===== config.mk =====
export PLATFORM = ihp-sg13g2
export DESIGN_NAME = binary_sm2bcd
export DESIGN_NICKNAME = d
export VERILOG_FILES = /design/src/rtl/calc_pkg.sv /design/src/rtl/bcd_add3.sv /design/src/rtl/binary_sm2bcd.sv
export SDC_FILE = /design/constraint.sdc
export NUM_CORES = 1
export LEC_CHECK = 0
export BUFFER_PORTS_ARGS = -buffer_cell sg13g2_buf_2
export CAP_MARGIN = 20
export CORE_UTILIZATION = 45
export CTS_CLUSTER_DIAMETER = 150
export DETAILED_ROUTE_END_ITERATION = 8
export PLACE_DENSITY = 0.65
export SLEW_MARGIN = 20
export SYNTH_ARGS = -nofsm -noshare
export SYNTH_HDL_FRONTEND = slang
export SYNTH_HIERARCHICAL = 1
export SYNTH_SLANG_ARGS = --single-unit

===== constraint.sdc =====
create_clock -name clk -period 1.2 [get_ports clk]
set_clock_uncertainty 0.2 [all_clocks]
set_input_delay 0.12 -clock clk [delete_from_list [all_inputs] [get_ports clk]]
set_output_delay 0.12 -clock clk [all_outputs]
set_load 0.03 [all_outputs]

===== src/rtl/calc_pkg.sv =====
// Shared types and codes for the calculator's output-path converters.
package calc_pkg;

    // Converter sequencing states
    typedef enum logic [1:0] {
        IDLE    = 2'd0,
        CONVERT = 2'd1,
        FORMAT  = 2'd2,
        DONE    = 2'd3
    } state_t;

    // Digit-driver codes
    localparam logic [3:0] SIGN_CODE  = 4'hE;
    localparam logic [3:0] BLANK_CODE = 4'hF;

    // Sign-magnitude pattern that means -128 rather than -0
    localparam logic [7:0] SM_NEG128  = 8'h80;

endpackage : calc_pkg


===== src/rtl/bcd_add3.sv =====
// Double-dabble digit correction: a BCD digit of 5 or more gets +3 before the shift.
module bcd_add3 (
    input  logic [3:0] i_digit,
    output logic [3:0] o_digit
);

    assign o_digit = (i_digit >= 4'd5) ? (i_digit + 4'd3) : i_digit;

endmodule : bcd_add3


===== src/rtl/binary_sm2bcd.sv =====
// 8-bit sign-magnitude to 4-digit signed BCD display word, iterative double-dabble.
// Optional build macro: BINARY_SM2BCD_LEADING_BLANK_EN
//   defined   -> unused leading digit positions are driven with the blank code
//   undefined -> unused leading digit positions are 4'h0
module binary_sm2bcd #(
    parameter int         ITER      = 8,
    parameter logic [3:0] SIGN_CODE = 4'hE
) (
    input  logic        clk,
    input  logic        rst_n,
    input  logic        start,
    input  logic [7:0]  binary_sm,
    output logic        busy,
    output logic        done,
    output logic [15:0] BCD
);

    import calc_pkg::*;

    localparam int             CNT_W    = $clog2(ITER) + 1;
    localparam logic [CNT_W-1:0] CNT_LAST = CNT_W'(ITER - 1);

`ifdef BINARY_SM2BCD_LEADING_BLANK_EN
    localparam logic [3:0] LEAD_CODE = BLANK_CODE;
`else
    localparam logic [3:0] LEAD_CODE = 4'h0;
`endif

    state_t           r_state;
    logic [7:0]       r_mag;
    logic             r_neg;
    logic [11:0]      r_acc;
    logic [CNT_W-1:0] r_cnt;
    logic [15:0]      r_word;
    logic [15:0]      r_bcd;
    logic             r_busy;
    logic             r_done;

    logic [7:0]       w_mag_dec;
    logic             w_neg_dec;
    logic [11:0]      w_adj;
    logic [3:0]       w_h;
    logic [3:0]       w_t;
    logic [3:0]       w_u;
    logic [15:0]      w_word;

    // -128 has its own pattern; every other negative zero collapses to +0
    assign w_mag_dec = (binary_sm == SM_NEG128) ? 8'd128 : {1'b0, binary_sm[6:0]};
    assign w_neg_dec = (binary_sm == SM_NEG128) | (binary_sm[7] & (|binary_sm[6:0]));

    // Per-digit add-3 correction ahead of each shift
    generate
        for (genvar gi = 0; gi < 3; gi++) begin : g_add3
            bcd_add3 u_add3 (
                .i_digit (r_acc[gi*4 +: 4]),
                .o_digit (w_adj[gi*4 +: 4])
            );
        end
    endgenerate

    assign w_h = r_acc[11:8];
    assign w_t = r_acc[7:4];
    assign w_u = r_acc[3:0];

    // Place the minus sign just left of the most significant nonzero digit
    always_comb begin
        w_word = {LEAD_CODE, LEAD_CODE, LEAD_CODE, w_u};
        if (w_h != 4'd0) begin
            w_word = r_neg ? {SIGN_CODE, w_h, w_t, w_u} : {LEAD_CODE, w_h, w_t, w_u};
        end else if (w_t != 4'd0) begin
            w_word = r_neg ? {LEAD_CODE, SIGN_CODE, w_t, w_u} : {LEAD_CODE, LEAD_CODE, w_t, w_u};
        end else if (r_neg) begin
            w_word = {LEAD_CODE, LEAD_CODE, SIGN_CODE, w_u};
        end
    end

    // Sequencer: accept, shift ITER times, format, publish with a done pulse
    always_ff @(posedge clk or negedge rst_n) begin
        if (!rst_n) begin
            r_state <= IDLE;
            r_mag   <= '0;
            r_neg   <= 1'b0;
            r_acc   <= '0;
            r_cnt   <= '0;
            r_word  <= '0;
            r_bcd   <= '0;
            r_busy  <= 1'b0;
            r_done  <= 1'b0;
        end else begin
            r_done <= 1'b0;
            case (r_state)
                IDLE: begin
                    if (start) begin
                        r_mag   <= w_mag_dec;
                        r_neg   <= w_neg_dec;
                        r_acc   <= '0;
                        r_cnt   <= '0;
                        r_busy  <= 1'b1;
                        r_state <= CONVERT;
                    end
                end
                CONVERT: begin
                    r_acc <= {w_adj[10:0], r_mag[7]};
                    r_mag <= {r_mag[6:0], 1'b0};
                    r_cnt <= r_cnt + 1'b1;
                    if (r_cnt == CNT_LAST) begin
                        r_state <= FORMAT;
                    end
                end
                FORMAT: begin
                    r_word  <= w_word;
                    r_state <= DONE;
                end
                DONE: begin
                    r_bcd   <= r_word;
                    r_done  <= 1'b1;
                    r_busy  <= 1'b0;
                    r_state <= IDLE;
                end
                default: r_state <= IDLE;
            endcase
        end
    end

    assign busy = r_busy;
    assign done = r_done;
    assign BCD  = r_bcd;

endmodule : binary_sm2bcd


==> reports/metrics.cfg, run 1 <==
[worst_hold_path]
hp-class=input port to flop
min-delay-start=start

[layout]
fin_area_um2=5410
area_growth_syn_to_layout_pct=10.8
nFillCells=598
final_nets=312
diodes=0
drive_above_1_share=0.200

[worst_setup_path]
cp.required_ns=1.12
critPathLaunch=r_state[1]
r2r_slack_ns=0.07
cp_top_family=simple AND/OR/NAND/NOR gates
arrival_ns=1.05
slowest_delay_ns=0.25
slowest_stage=dfrbpq_1
crit_buf_inv=1
r2r-start=r_state[1]
critPathCaptureType=flop
cp-start-kind=flop
crit_type=flop to flop
crit_chain=buf_2 -> nand2b_1 -> nor3_1 -> nand3b_1
cp_max_fo=8

[placement]
io_buffers=27
placed_cell_area_um2=5070
dp_hpwl_mm=4.88
gp_congestion=0.480

[synthesis]
synth_fp_nets=251
ys_warn_count=6
synthesis.area_um2=4880
syn_inst=240
syn_avg_cell_area_um2=20.3

[drt]
ant_nets=0
wl_metal2_mm=3.48
wl_per_cell_um=22.3
dr.pass1.iters=4
drc_errors=0
routed_wl_mm=6.68
avgViaCountPerCell=5.87
vias=1761
drtIter0Drc=79
routed-wl-metal4_um=39
wl_metal3_mm=3.17

[timing]
setup_viol=0
final-hold-violation-count=0
max_clock_freq_mhz=887
maxSlewViolCount=0
period_share=0.940
maxSlewHeadroom=0.909
tns_ns=0
period_needed_ns=1.13
drv_fanout=0
worst_pin_slew_ns=0.228
rsz0062_at_grt=false

[global_route]
grt_antenna_before_repair=0
grt-ovfl-total=0
grt_pass1_vias=1891
grt_util_all_layers=0.0497
grt_pass1_wl_mm=11.1
grt_max_degree=9

[floorplanning]
die-area_um2=19400
die_w_um=139
num_rows=27
die_h_um=139
start_util=0.461
taps=0
fp.coreArea_um2=10600
ios=29

[power_and_ir_drop]
cellLeakagePower_uw=0.354
p_sw_frac=0.250
power_frac_clock=0.095
p_sw_uw=1700
power_frac_comb=0.314
seqPwrFrac=0.591
internal_power_uw=5100
power.density_nw_per_um2=1260
ir_drop_mv=11.1

[cts]
htreeDepth=3
clk_pin_slew_ns=0.05
clock-sinks=55
cts_tree=done
cts-buffers-inserted=9
cts_buffer_depth=2
clk_latency_ns=0.23
clockRootBuffer=buf_4

[job]
maxCapViolations=0

[outcome]
status=completed

## power by group through the flow
stage,Combinational [uW],Sequential (uW),Clock [uW]
detailed placement,2070,4080,0
global placement,2050,4050,0
CTS,2110,4040,674
finish,2130,4020,649
global route,2350,4110,731
floorplan,1630,4150,0
## per-layer routing
metal,up-vias,part of all wire,track usage
Metal5,-,0,0
Metal4,0,0.0058,0
Metal3,14,0.47,0.0852
Metal2,766,0.52,0.117
Metal1,981,-,-
## per-stage QoR
stage	hold WS [ns]	power [uW]	instances	setup WS (ns)	util
2_1_floorplan	0.0170	5780	240	0.216	-
3_3_place_gp	0.0708	6090	278	0.0769	0.479
3_5_place_dp	0.0761	6150	278	0.0622	0.479
4_1_cts	0.0107	6820	298	0.0357	0.508
5_1_grt	0.00804	7190	300	0.0154	0.511
6_report	0.0273	6800	300	0.0722	0.511
## flip-flops by register name (all words and copies together), names as in the netlist
name,count
r_word,13
r_neg,1
busy,1
r_cnt,4
r_acc,12
BCD,13
r_state,2
done,1
r_mag,8
## layout make-up
type | instances | area, um2 | share of cell area
inverter | 15 | 87.1 | 0.0161
tie | 1 | 7.26 | 0.00134
multi-input combinational | 155 | 1820 | 0.337
clock inverter | 1 | 5.44 | 0.00101
timing repair buffer | 64 | 660 | 0.122
sequential | 55 | 2690 | 0.498
clock buffer | 9 | 131 | 0.0242
## path summary, 6_finish.rpt
path | end | cells past startpoint
max in group asynchronous | r_mag[3] | 4
min reg2reg | BCD[6] | 2
max | r_cnt[3] | 4
max reg2reg | r_cnt[3] | 4
min in group asynchronous | r_word[8] | 2
min | r_mag[0] | 4
## timing repair
item                                    in CTS  in global routing
endpoints found under the setup margin       0                  6
setup buffers                                0                  2
hold endpoints to repair                    12                  0
resized for setup                            0                  2
hold buffers                                10                  0
## cell usage in the layout (no fill, tap or decap), drive strengths merged
master,n
nand3,3
nor2,15
nor2b,9
nor4,3
a22oi,12
dfrbpq,55
nand3b,2
tielo,1
a21o,15
nor3,2
a21oi,1
buf,63
o21ai,20
nand2,12
and2,12
or2,4
mux2,35
xnor2,2
nand4,1
nand2b,7
dlygate4sd3,10
inv,16
## worst reg2reg max path, delay by kind of cell (launching register included)
kind | cells | stage delay, ns
buffers and inverters | 1 | 0.15
DFF | 1 | 0.25
and+or+nand+nor | 3 | 0.42
Note: power is estimated with default switching activity, not from simulation.
==> run 2: changes to the inputs <==
CAP_MARGIN = not set   (was 20)
PLACE_DENSITY = 0.66   (was 0.65)
SYNTH_HIERARCHICAL = not set   (was 1)
==> reports/metrics.cfg, run 2 <==
[outcome]
status=completed

[placement]
placed_cell_area_um2=4940  ; -2.6%
io_buffers=27  ; unchanged
place_inst=293  ; +5.4%
gp_congestion=0.500  ; +4.2%
dp_hpwl_mm=5.04  ; +3.2%

[power_and_ir_drop]
p_sw_frac=0.255  ; +0.00428
cellLeakagePower_uw=0.324  ; -8.4%
power_frac_clock=0.107  ; +0.012
power.density_nw_per_um2=1110  ; -12%
ir_drop_mv=10.5  ; -5.2%
seqPwrFrac=0.618  ; +0.027
p_sw_uw=1500  ; -12%
finalPower_uw=5880  ; -14%
power_frac_comb=0.274  ; -0.040
internal_power_uw=4380  ; -14%

[drt]
ant_nets=0  ; unchanged
avgViaCountPerCell=5.81  ; -1.0%
drtIter0Drc=67  ; -15%
wl_metal2_mm=3.45  ; -0.83%
routed_wl_mm=6.70  ; +0.28%
wl_per_cell_um=21.2  ; -4.8%
vias=1836  ; +4.3%
routed-wl-metal4_um=81  ; +110%
dr.pass1.iters=4  ; unchanged
wl_metal3_mm=3.17  ; +0.19%
drc_errors=0  ; unchanged

[timing]
period_needed_ns=1.13  ; +0.00268 ns
drv_fanout=0  ; unchanged
period_share=0.942  ; +0.00223
setup_viol=0  ; unchanged
final-hold-violation-count=0  ; unchanged
worst_pin_slew_ns=0.243  ; +0.0153 ns
maxSlewViolCount=0  ; unchanged
maxSlewHeadroom=0.903  ; -0.00612
rsz0062_at_grt=false
tns_ns=0  ; unchanged
max_clock_freq_mhz=885  ; -0.24%

[synthesis]
synth-main-ff-cell=dfrbpq_1
synth_most_common_cell=dfrbpq_1
synth_fp_nets=260  ; +3.6%
synthesis.area_um2=4610  ; -5.6%
netlist_top_cells_area=dfrbpq_1 (58%), o21ai_1 (6.1%), mux2_1 (5.9%)
syn_avg_cell_area_um2=18.5  ; -9.0%
synth_cell_types=27
yosysSeqAreaShare=0.585
synth_seq_cells=55
yosys-top-cells-count=dfrbpq_1 (55), o21ai_1 (31), nand2_1 (28), inv_1 (16), nor2_1 (16)
ys_warn_count=1  ; -5
synth_top_area_cell=dfrbpq_1
syn_inst=249  ; +3.8%
yosys.area.top_type_share=0.585

[layout]
fin_area_um2=5290  ; -2.1%
layout_common_cells=dfrbpq_1 (54), buf_2 (34), o21ai_1 (31), nand2_1 (28), buf_1 (19)
diodes=0  ; unchanged
layout_commonest_cell=dfrbpq_1
drive_above_1_share=0.171  ; -0.0291
area_growth_syn_to_layout_pct=14.9
final_nets=328  ; +5.1%
utilization=0.534  ; +0.0235
seq_area_um2=2700  ; about the same
multi_input_area_um2=1590  ; -13%
stdcell_count=316  ; +5.3%
nFillCells=526  ; -12%

[worst_setup_path]
cp_max_fo=7  ; -1
cp-start-kind=flop
arrival_ns=1.04  ; about the same
critPathCaptureType=flop
cp.required_ns=1.11  ; about the same
crit_type=flop to flop

[global_route]
grt_max_degree=9  ; unchanged
grt_util_all_layers=0.0547  ; +0.00501
grt_pass1_vias=1901  ; +0.53%
grt_antenna_before_repair=0  ; unchanged
grt-ovfl-total=0  ; unchanged
grt_pass1_wl_mm=11.3  ; +2.3%

[cts]
htreeDepth=3  ; unchanged
clk_pin_slew_ns=0.05  ; about the same
clk_latency_ns=0.23  ; about the same
clockRootBuffer=buf_4
cts_tree=done
cts-buffers-inserted=9  ; unchanged
cts_buffer_depth=2  ; unchanged
clock-sinks=55  ; unchanged

[floorplanning]
start_util=0.465  ; +0.00377
taps=0  ; unchanged
num_rows=26  ; -3.7%
fp.coreArea_um2=9910  ; -6.4%
die_w_um=136  ; -2.1%
ios=29  ; unchanged
die_h_um=136  ; -2.1%
die-area_um2=18500  ; -4.2%

[job]
maxCapViolations=0  ; unchanged

[worst_hold_path]
hp-class=flop to flop

==> run 2: worst paths after layout <==
check	startpoint	to	slack (ns)	cells past startpoint
hold reg to reg	BCD[7]	BCD[7]	0.08	2
hold / removal	BCD[7]	BCD[7]	0.08	2
setup reg to reg	r_state[0]	busy	0.07	4
min in group asynchronous	rst_n	r_mag[3]	0.28	2
setup / recovery	r_state[0]	busy	0.07	4
max in group asynchronous	rst_n	BCD[10]	0.16	4
==> run 2: power groups by stage <==
stage	Clock, uW	Combinational [uW]	Sequential, uW
after CTS	658	1620	3630
after detailed placement	0	1580	3670
after global routing	721	1810	3690
final	631	1610	3630
after floorplan	0	1150	3690
after global placement	0	1540	3650
==> run 2: final cells by class <==
class / instances / share of cell area
clock buffers: 9 / 0.0247
clock inverters: 1 / 0.00103
inverters: 17 / 0.0199
tie cells: 1 / 0.00137
flip-flops and latches: 55 / 0.509
multi-input cells: 161 / 0.300
repair buffers: 72 / 0.144
==> run 2: worst max-delay path: stages, from the launching register on <==
cell,delay (ns)
dfrbpq_2,0.23
inv_8,0.04
a21oi_1,0.06
dlygate4sd3_1,0.39
o21ai_1,0.08
==> run 2: cell families (layout without fill, tap and decap cells) <==
kind of cell              after synthesis  after routing  share of synthesized area
AOI/OAI and AO/OA                      61             61                      0.128
and+or+nand+nor                        83             83                      0.150
xor gates and xnor gates                2              2                    0.00630
buffers and inverters                  32             99                     0.0693
DFF                                    55             55                      0.585
muxes                                  15             15                     0.0591
other                                   1              1                    0.00158
==> run 2: what timing repair did <==
action	4_1_cts	5_1_grt
hold buffers	13	0
gates resized for setup	0	3
hold endpoints to repair	12	0
setup endpoints to repair	0	15
setup buffers	0	0
==> run 2: layer usage <==
layer	track usage	share of wire	up-vias
Metal4	0	0.012	0
Metal5	0	0	-
Metal2	0.131	0.51	798
Metal1	-	-	1019
Metal3	0.0917	0.47	19
==> run 2: stage by stage <==
| stage | hold slack (ns) | worst slack [ns] |
|---|---|---|
| floorplan | 0.0170 | 0.199 |
| global placement | 0.0722 | 0.0781 |
| detailed placement | 0.0750 | 0.0350 |
| CTS | 0.0883 | 0.0368 |
| global route | 0.101 | 0.00983 |
| finish | 0.0844 | 0.0695 |
==> run 3: changes to the inputs <==
HOLD_SLACK_MARGIN = 0.1   (was not set)
==> reports/metrics.cfg, run 3 (synthesized netlist as in run 2, its figures left out) <==
[outcome]
status=completed

[floorplanning]
taps=0  ; unchanged
die_h_um=136  ; unchanged
die_w_um=136  ; unchanged
die-area_um2=18500  ; unchanged
fp.coreArea_um2=9910  ; unchanged
start_util=0.465  ; unchanged
ios=29  ; unchanged
num_rows=26  ; unchanged

[cts]
clockRootBuffer=buf_4
postCtsSetupBuffers=0  ; unchanged
cts_tree=done
cts-buffers-inserted=9  ; unchanged
htreeDepth=3  ; unchanged
clk_pin_slew_ns=0.05  ; about the same
clock-sinks=55  ; unchanged
cts_buffer_depth=2  ; unchanged
clk_latency_ns=0.23  ; about the same

[drt]
vias=1875  ; +2.1%
dr.pass1.iters=4  ; unchanged
drc_errors=0  ; unchanged
routed_wl_mm=6.87  ; +2.5%
ant_nets=0  ; unchanged
avgViaCountPerCell=5.75  ; -1.0%
drtIter0Drc=64  ; -4.5%
wl_per_cell_um=21.1  ; -0.61%

[layout]
seq_area_um2=2700  ; unchanged
multi_input_area_um2=1590  ; unchanged
final_nets=338  ; +3.0%
fin_area_um2=5460  ; +3.1%
diodes=0  ; unchanged
layout_common_cells=dfrbpq_1 (54), buf_2 (34), o21ai_1 (31), nand2_1 (28), dlygate4sd3_1 (23)
area_growth_syn_to_layout_pct=18.5
drive_above_1_share=0.166  ; -0.00524
stdcell_count=326  ; +3.2%
layout_commonest_cell=dfrbpq_1
nFillCells=520  ; -1.1%

[global_route]
grt_pass1_vias=1955  ; +2.8%
grt_antenna_before_repair=0  ; unchanged
grt_util_all_layers=0.0555  ; +0.000832
grt_pass1_wl_mm=11.5  ; +1.8%
grt_max_degree=9  ; unchanged
grt-ovfl-total=0  ; unchanged

[placement]
io_buffers=27  ; unchanged
place_inst=293  ; unchanged
gp_congestion=0.500  ; unchanged
dp_hpwl_mm=5.04  ; unchanged
dpl_worst_slack_ns=0.0350  ; unchanged
placed_cell_area_um2=4940  ; unchanged

[job]
maxCapViolations=0  ; unchanged

[worst_setup_path]
crit_type=flop to flop
arrival_ns=1.04  ; about the same
cp_max_fo=7  ; unchanged
r2r_cells=4  ; unchanged
r2r_slack_ns=0.07  ; about the same
cp.required_ns=1.11  ; about the same
r2r-start=r_state[0]
critPathCaptureType=flop
cp-start-kind=flop
worstReg2RegEnd=busy

[power_and_ir_drop]
cellLeakagePower_uw=0.317  ; -2.2%
ir_drop_mv=10.5  ; about the same
power.density_nw_per_um2=1100  ; -0.77%

[worst_hold_path]
worstHoldEndpoint=r_mag[4]
whs_path_depth=2  ; unchanged
hp-class=flop to flop
min-delay-start=r_mag[4]

[timing]
drv_fanout=0  ; unchanged
final-hold-violation-count=0  ; unchanged
setup_viol=0  ; unchanged
maxSlewViolCount=0  ; unchanged
period_share=0.943  ; +0.00133
tns_ns=0  ; unchanged
rsz0062_at_grt=false
maxSlewHeadroom=0.904  ; +0.00128
max_clock_freq_mhz=883  ; -0.14%
finalWorstSetupSlack_ns=0.0679  ; -0.00159 ns
whs_ns=0.105  ; +0.0203 ns
worst_pin_slew_ns=0.240  ; -0.00320 ns
period_needed_ns=1.13  ; +0.00159 ns

## run 3: worst max-delay path by stage
stage / start / to / slack, ns / depth (start not counted)
2_1_floorplan: r_state[0] / r_acc[10] / 0.20 / 6
3_3_place_gp: r_state[0] / r_acc[1] / 0.08 / 5
3_5_place_dp: r_state[0] / r_mag[5] / 0.03 / 4
4_1_cts: r_state[0] / r_mag[4] / 0.04 / 5
5_1_grt: r_state[0] / r_acc[3] / 0.01 / 5
6_report: r_state[0] / busy / 0.07 / 4
## run 3: critical path: stages (launching register included)
cell	delay (ns)
dfrbpq_2	0.23
inv_8	0.04
a21oi_1	0.06
dlygate4sd3_1	0.39
o21ai_1	0.08
## run 3: timing repair
item	CTS	global route
setup endpoints to repair	0	15
hold buffers	23	0
endpoints found under the hold margin	35	0
gates resized for setup	0	3
## run 3: layout make-up
cell class	count	area share
tie cells	1	0.00133
multi-input cells	161	0.291
clock inverters	1	0.000997
flip-flops and latches	55	0.494
repair buffers	82	0.170
clock buffers	9	0.0239
inverters	17	0.0193
## run 3: per-stage QoR
stage / total power (uW) / util
finish: 6010 / 0.551
global route: 6360 / 0.551
CTS: 6040 / 0.550
detailed placement: 5260 / 0.499
global placement: 5190 / 0.499
floorplan: 4850 / -
## run 3: routing by layer
layer   GRT usage  up-vias  wire (um)
Metal4          0        0         73
Metal5          0        -          0
Metal1          -     1040          -
Metal2      0.134      812       3600
Metal3     0.0928       23       3200
## run 3: power breakdown
group          internal, uW  switching [uW]
combinational           873             877
clock                   279             354
sequential             3340             283
total                  4500            1510
